$ cat src/rtl/cpu_pkg.sv
// Shared definitions for the 8-bit CPU datapath blocks: widths, memory FSM states and op codes.
package cpu_pkg;

    localparam int unsigned DefaultDataW = 8;
    localparam int unsigned DefaultAddrW = 8;
    // Wide enough for the largest supported access latency (15).
    localparam int unsigned CntW = 4;

    typedef enum logic [1:0] {
        StIdle = 2'b00,
        StBusy = 2'b01,
        StDone = 2'b10
    } state_e;

    typedef enum logic {
        OpRd = 1'b0,
        OpWr = 1'b1
    } op_e;

    function automatic op_e op_from_req(input logic write);
        return write ? OpWr : OpRd;
    endfunction

endpackage

$ cat src/rtl/dmem_array.sv
// Data memory storage: synchronous write, asynchronous read, whole array cleared on reset.
module dmem_array #(
    parameter int unsigned DATA_W = 8,
    parameter int unsigned ADDR_W = 8
) (
    input  logic              clk_i,
    input  logic              rst_i,
    input  logic              we_i,
    input  logic [ADDR_W-1:0] addr_i,
    input  logic [DATA_W-1:0] wdata_i,
    output logic [DATA_W-1:0] rdata_o
);

    localparam int unsigned Depth = 2 ** ADDR_W;

    logic [DATA_W-1:0] mem_q [Depth];

    always_ff @(posedge clk_i or posedge rst_i) begin
        if (rst_i) begin
            for (int i = 0; i < Depth; i++) begin
                mem_q[i] <= '0;
            end
        end else if (we_i) begin
            mem_q[addr_i] <= wdata_i;
        end
    end

    assign rdata_o = mem_q[addr_i];

endmodule

$ cat src/rtl/data_memory.sv
// Multi-cycle byte-addressed data memory with a BUSYWAIT stall handshake toward the CPU.
module data_memory
    import cpu_pkg::*;
#(
    parameter int unsigned DATA_W  = DefaultDataW,
    parameter int unsigned ADDR_W  = DefaultAddrW,
    parameter int unsigned LATENCY = 5
) (
    input  logic              CLK,
    input  logic              RESET,
    input  logic              READ,
    input  logic              WRITE,
    input  logic [ADDR_W-1:0] ADDRESS,
    input  logic [DATA_W-1:0] WRITEDATA,
    output logic [DATA_W-1:0] READDATA,
    output logic              BUSYWAIT
);

    localparam logic [CntW-1:0] LastCnt = CntW'(LATENCY);

    state_e            state_q;
    op_e               op_q;
    logic [CntW-1:0]   cnt_q;
    logic [ADDR_W-1:0] addr_q;
    logic [DATA_W-1:0] data_q;
    logic [DATA_W-1:0] rdata_q;
    logic              busy_q;

    logic              req_valid;
    logic              last_beat;
    logic              mem_we;
    logic [DATA_W-1:0] arr_rdata;

    // READ and WRITE together is an illegal request and is treated as no request.
    assign req_valid = READ ^ WRITE;
    assign last_beat = (state_q == StBusy) && (cnt_q == LastCnt);
    assign mem_we    = last_beat && (op_q == OpWr);

    always_ff @(posedge CLK or posedge RESET) begin
        if (RESET) begin
            state_q <= StIdle;
            op_q    <= OpRd;
            cnt_q   <= '0;
            addr_q  <= '0;
            data_q  <= '0;
            rdata_q <= '0;
            busy_q  <= 1'b0;
        end else begin
            case (state_q)
                StIdle: begin
                    if (req_valid) begin
                        addr_q  <= ADDRESS;
                        data_q  <= WRITEDATA;
                        op_q    <= op_from_req(WRITE);
                        cnt_q   <= CntW'(1);
                        busy_q  <= 1'b1;
                        state_q <= StBusy;
                    end
                end
                StBusy: begin
                    if (last_beat) begin
                        if (op_q == OpRd) begin
                            rdata_q <= arr_rdata;
                        end
                        cnt_q   <= '0;
                        busy_q  <= 1'b0;
                        state_q <= StDone;
                    end else begin
                        cnt_q <= cnt_q + CntW'(1);
                    end
                end
                StDone: begin
                    state_q <= StIdle;
                end
                default: begin
                    busy_q  <= 1'b0;
                    state_q <= StIdle;
                end
            endcase
        end
    end

    dmem_array #(
        .DATA_W(DATA_W),
        .ADDR_W(ADDR_W)
    ) u_array (
        .clk_i  (CLK),
        .rst_i  (RESET),
        .we_i   (mem_we),
        .addr_i (addr_q),
        .wdata_i(data_q),
        .rdata_o(arr_rdata)
    );

    // Idle stalls combinationally so the CPU holds in the very cycle it issues the request.
    assign BUSYWAIT = (state_q == StIdle) ? req_valid : busy_q;
    assign READDATA = rdata_q;

endmodule

$ cat config.mk
export PLATFORM = ihp-sg13g2
export DESIGN_NAME = data_memory
export DESIGN_NICKNAME = d
export VERILOG_FILES = /design/src/rtl/cpu_pkg.sv /design/src/rtl/dmem_array.sv /design/src/rtl/data_memory.sv
export SDC_FILE = /design/constraint.sdc
export NUM_CORES = 2
export LEC_CHECK = 0
export BUFFER_PORTS_ARGS = -buffer_cell sg13g2_buf_2
export CAP_MARGIN = 10
export CORE_ASPECT_RATIO = 1.2
export CORE_MARGIN = 20
export CORE_UTILIZATION = 60
export DETAILED_ROUTE_END_ITERATION = 6
export GPL_TIMING_DRIVEN = 1
export PLACE_DENSITY_LB_ADDON = 0.05
export SLEW_MARGIN = 0
export SYNTH_ARGS = -nofsm -noshare
export SYNTH_HDL_FRONTEND = slang
export SYNTH_SLANG_ARGS = --single-unit
$ cat constraint.sdc
create_clock -name CLK -period 46 [get_ports CLK]
set_clock_uncertainty 0.1 [all_clocks]
set_input_delay 4.6 -clock CLK [delete_from_list [all_inputs] [get_ports CLK]]
set_output_delay 4.6 -clock CLK [all_outputs]
set_load 0.005 [all_outputs]
# == Word level (Yosys, flattened, before mapping) ==
# Index checks and enable logic that the tools add are counted.
# word_totals
word_cells,302
input_bits,20
out_inout_bits,9
register_bits,2080
# op_classes
eq_ne,5
n_bitwise,4
n_reduce_logical,10
order_cmp,2
n_mux,17
n_addsub,1
# op_table
op,n
$bwmux 2048,1
$bmux 8 s8,1
$demux 8 s8,1
$mux 8,3
$ge 9x9->1 const B,1
$lt 9x1->1 const B,1
$not 8->9,1
$mux 4,2
$pmux 4 s2,1
$reduce_and 2->1,3
$reduce_and 3->1,2
$add 4x1->4 const B,1
$eq 4x3->1 const B,1
$mux 1,4
$mux 2,2
$ne 2x2->1 const B,2
$pmux 2 s2,1
$logic_and 1x1->1,3
$pmux 1 s3,1
$eq 2x1->1 const B,1
$eq 2x2->1 const B,1
$logic_not 2->1,1
$not 1->1,2
$reduce_bool 2->1,1
$xor 1x1->1,1

# == Longest topological paths before layout ==
# logic_depth
word_depth,6
depth_mapped,13
depth_no_buf,8

# == Cells and area by module ==
# A second synthesis with hierarchy kept.
# hier_totals
hier_cells,6041
area_unflattened_um2,178941.1
# modules_own_cells
mod,seq_area_each_um2,cells_per_inst,n_inst,area_each_um2
dmem_array,100329.1,5943,1,176526.1
data_memory,1567.6,98,1,2415.0

# == Least setup slack after synthesis ==
# Ideal clock, no wire load.
# synth_timing
path_kind,input -> output
start,input port READ
end,output port BUSYWAIT
path_stages,4
slack_ns,36.296
path_buffers,1
t_required_ns,41.300
arrival_time_ns,5.004
cell_sequence,xor2_1 -> nand2_1 -> buf_1 -> o21ai_1
# synth_between
elab_chain_cells,2
# synth_lines
element,line,text
from (decl),data_memory.sv:11,"input logic READ,"
$xor 1x1->1,data_memory.sv:35,assign req_valid = READ ^ WRITE;
$mux 1,data_memory.sv:96,assign BUSYWAIT = (state_q == StIdle) ? req_valid : busy_q;
to (decl),data_memory.sv:16,output logic BUSYWAIT
# Every way passes these cells.

# == Final worst setup path ==
# Same ends and word-level chain as after synthesis.

==> summary.txt <==
Floorplan
  • Tapcells: 0
  • Die Y-Extent: 640.3 um
  • # rows: 158
  • Initial Utilization: 60.38%
  • Num ports: 29
  • Die Area: 0.3460 mm^2
  • Die X: 540.3 um
  • Core ar.: 0.2984 mm^2

Pwr
  • Peak supply drop: 0.4281 mV
  • Leak: 8042 nW
  • Internal power: 4.203 mW
  • Cell area power density: 28.54 mW/mm^2
  • Clk pwr share: 30.4%
  • Sw Ratio: 23.79%
  • Flop pwr share: 45.5%
  • Part of the power in combinational logic: 24.1%
  • P_sw: 1.314 mW

Clock tree
  • Clk pin slew, worst setup/hold paths: 0.02 ns
  • Root buf cell: buf_16
  • # hold bufs at CTS: 0
  • Clock Sinks: 2,080
  • CTS tree: built
  • CTS Buffer Depth: 4
  • Clock Latency Late Sink: 0.46 ns
  • CTS Buf Count: 341
  • Htree depth: 6
  • Post CTS Setup Buffer Count: 0
  • Post-CTS sizing: 0

Run status
  • Violated checks: max-fanout violations
  • Status: complete, but fails checks

Layout
  • Layout net count: 7,311
  • Final Instance Count excl. Fillers: 7,305
  • Register area: 0.1019 mm^2
  • Fraction of layout cells with a size suffix above 1: 7.807%
  • Fillers: 12,526
  • Most frequent cells in the layout: mux2_1 (2,105), dfrbpq_1 (2,080), buf_1 (1,028), mux4_1 (479), buf_16 (353)
  • Finished Core Util: 64.87%
  • Area occupied by multi-input gates: 0.06784 mm^2
  • Area delta synth->final: 7.428%
  • Commonest non-fill, non-tap cell in the layout: mux2_1

Logic synthesis
  • Synth Instances: 6,695
  • Post-synthesis sequential area ratio: 56.55%
  • Flop and latch count out of synthesis: 2,080
  • Synth top area share: 56.55%
  • Distinct cells, synth: 38
  • Area leader, netlist: dfrbpq_1
  • Synth Cell Area: 0.1802 mm^2
  • Avg Inst Size Synth: 26.92 um^2
  • Synth area leaders: dfrbpq_1 (57%), mux2_1 (21%), mux4_1 (10%), buf_4 (2.0%), buf_8 (1.7%)
  • Yosys warns: 1
  • Syn Nets: 6,715

Timing
  • Setup Viol. Count Final: 0
  • Achievable Freq: 97.78 MHz
  • Worst-margin pin slew: 0.8291 ns
  • Slew HR: 66.94%
  • Final period util: 22.23%
  • Final hold vios: 0
  • Setup TNS: 0 ns
  • Worst setup margin: 35.77 ns
  • Pins Over Slew Limit: 0
  • RSZ-0062 raised after global routing: false
  • Final worst path period need: 10.23 ns
  • Pins over their fanout limit: 2

Global route
  • First-pass GRT wire length: 536.5 mm
  • Initial antenna violation count: 1
  • Vias in the first global route: 61,991
  • Largest net degree at the start of global routing: 17
  • GRT Overall Usage: 13.57%
  • GRT overflow: 0

Worst hold path
  • Hold crit path type: reg2reg

Worst setup path
  • Worst EP arrival: 5.53 ns
  • CP peak stage delay: 0.49 ns
  • Setup crit end kind: primary output
  • Crit path launch type: input port
  • Critical path cell sequence: buf_2, xor2_1, nand2_1, o21ai_1, buf_2
  • Required @ worst endpoint: 41.30 ns
  • Critical path fanouts, max: 8
  • Crit-path slowest cell: nand2_1
  • Kind of critical path: in2out
  • Most used cell, CP: buf_2

Place
  • Post-DP HPWL: 275.5 mm
  • Setup slack at placement: 35.74 ns
  • Routability congestion estimate: 0.4846
  • DP Cell Count: 6,948
  • Port Buffers: 28

Drt
  • WL/cell: 51.13 um
  • # DRC: 0
  • Starting DRC count in detailed routing: 3,264
  • Via-to-Cell Ratio: 7.835
  • Post-DRT Antenna Nets: 0
  • Detailed-route via count: 57,235
  • DR pass1 iterations: 5
  • WL final: 373.5 mm

Run
  • Max-Cap Viols: 0
cells by family after synthesis:
kind of cell	count (synthesis)	share of synthesized area, %
XOR/XNOR	2	0.01611
AO/OA/AOI/OAI	366	2.035
AND/OR/NAND/NOR	843	4.273
buffers and inverters	820	5.805
flip-flops	2080	56.55
multiplexers	2584	31.32
per-stage QoR:
step | hold slack (ns) | cell area (um^2) | power (mW)
after detailed placement | 0.1842 | 177600 | 3.854
final | 0.1909 | 193600 | 5.525
after global placement | 0.1763 | 177600 | 3.846
after CTS | 0.1918 | 193600 | 5.511
after global routing | 0.2128 | 193600 | 5.654
after floorplan | 0.1659 | 180200 | 3.736
Yosys cell counts:
cell type	number
inv_1	15
nor3_2	3
nand2_1	121
buf_1	282
xnor2_1	1
buf_16	10
nor2_1	148
and2_1	30
o21ai_1	142
nand2b_2	15
nor2_2	156
nand2b_1	143
a22oi_1	96
a221oi_1	29
a21oi_1	94
and4_1	5
buf_4	249
nor2b_1	53
nor3_1	17
dfrbpq_1	2080
xor2_1	1
nand3b_1	1
nor2b_2	3
buf_2	133
or2_1	13
mux4_1	479
nand3_1	80
and2_2	1
mux2_1	2105
inv_2	2
buf_8	129
or4_1	2
a21o_1	5
nor4_1	18
and3_1	2
nand4_1	22
nand2_2	9
or3_1	1
routing by layer:
layer   GRT usage (%)  share of wire, %  routed length [um]  up-vias
Metal1              -                 -                   -    27613
Metal2          31.83                50              188200    28456
Metal4         0.6259               3.1               11740       31
Metal3          22.65                46              172800     1135
Metal5        0.07540              0.21                 767        -
path summary, 6_finish.rpt:
check	slack (ns)	cells after the start	endpoint	start
max	35.77	5	BUSYWAIT	READ
min	0.19	2	busy_q$_DFFE_PP0P_	busy_q$_DFFE_PP0P_
max reg2reg	41.26	15	READDATA[1]$_DFFE_PP0P_	addr_q[0]$_DFFE_PP0P_
min reg2reg	0.19	2	busy_q$_DFFE_PP0P_	busy_q$_DFFE_PP0P_
max in group asynchronous	38.44	14	u_array.mem_q[556]$_DFFE_PP0P_	RESET
min in group asynchronous	4.46	2	u_array.mem_q[1196]$_DFFE_PP0P_	RESET
area by class of cell:
type | count | share of cell area (%)
timing repair buffer | 1056 | 3.985
multi-input combinational | 3795 | 35.05
antenna | 4 | 0.01125
inverter | 17 | 0.04967
sequential | 2080 | 52.64
clock buffer | 353 | 8.271
state kept, by name (all words and copies together) (netlist names):
name / count
busy_q: 1
cnt_q: 4
op_q: 1
state_q: 2
u_array.mem_q: 2048
data_q: 8
addr_q: 8
READDATA: 8
worst max-delay path: cells and delay by family:
family | cells | cell delay (ns)
buf+inv | 2 | 0.18
xor+xnor | 1 | 0.13
simple gates | 1 | 0.49
compound gates | 1 | 0.13
power groups by stage:
stage | registers [mW] | clock network, mW | logic (mW)
final | 2.51 | 1.68 | 1.33
after global routing | 2.51 | 1.74 | 1.40
after CTS | 2.51 | 1.67 | 1.32
after detailed placement | 2.53 | 0 | 1.32
after global placement | 2.53 | 0 | 1.32
after floorplan | 2.79 | 0 | 0.947
Note: power is estimated with default switching activity, not from simulation.
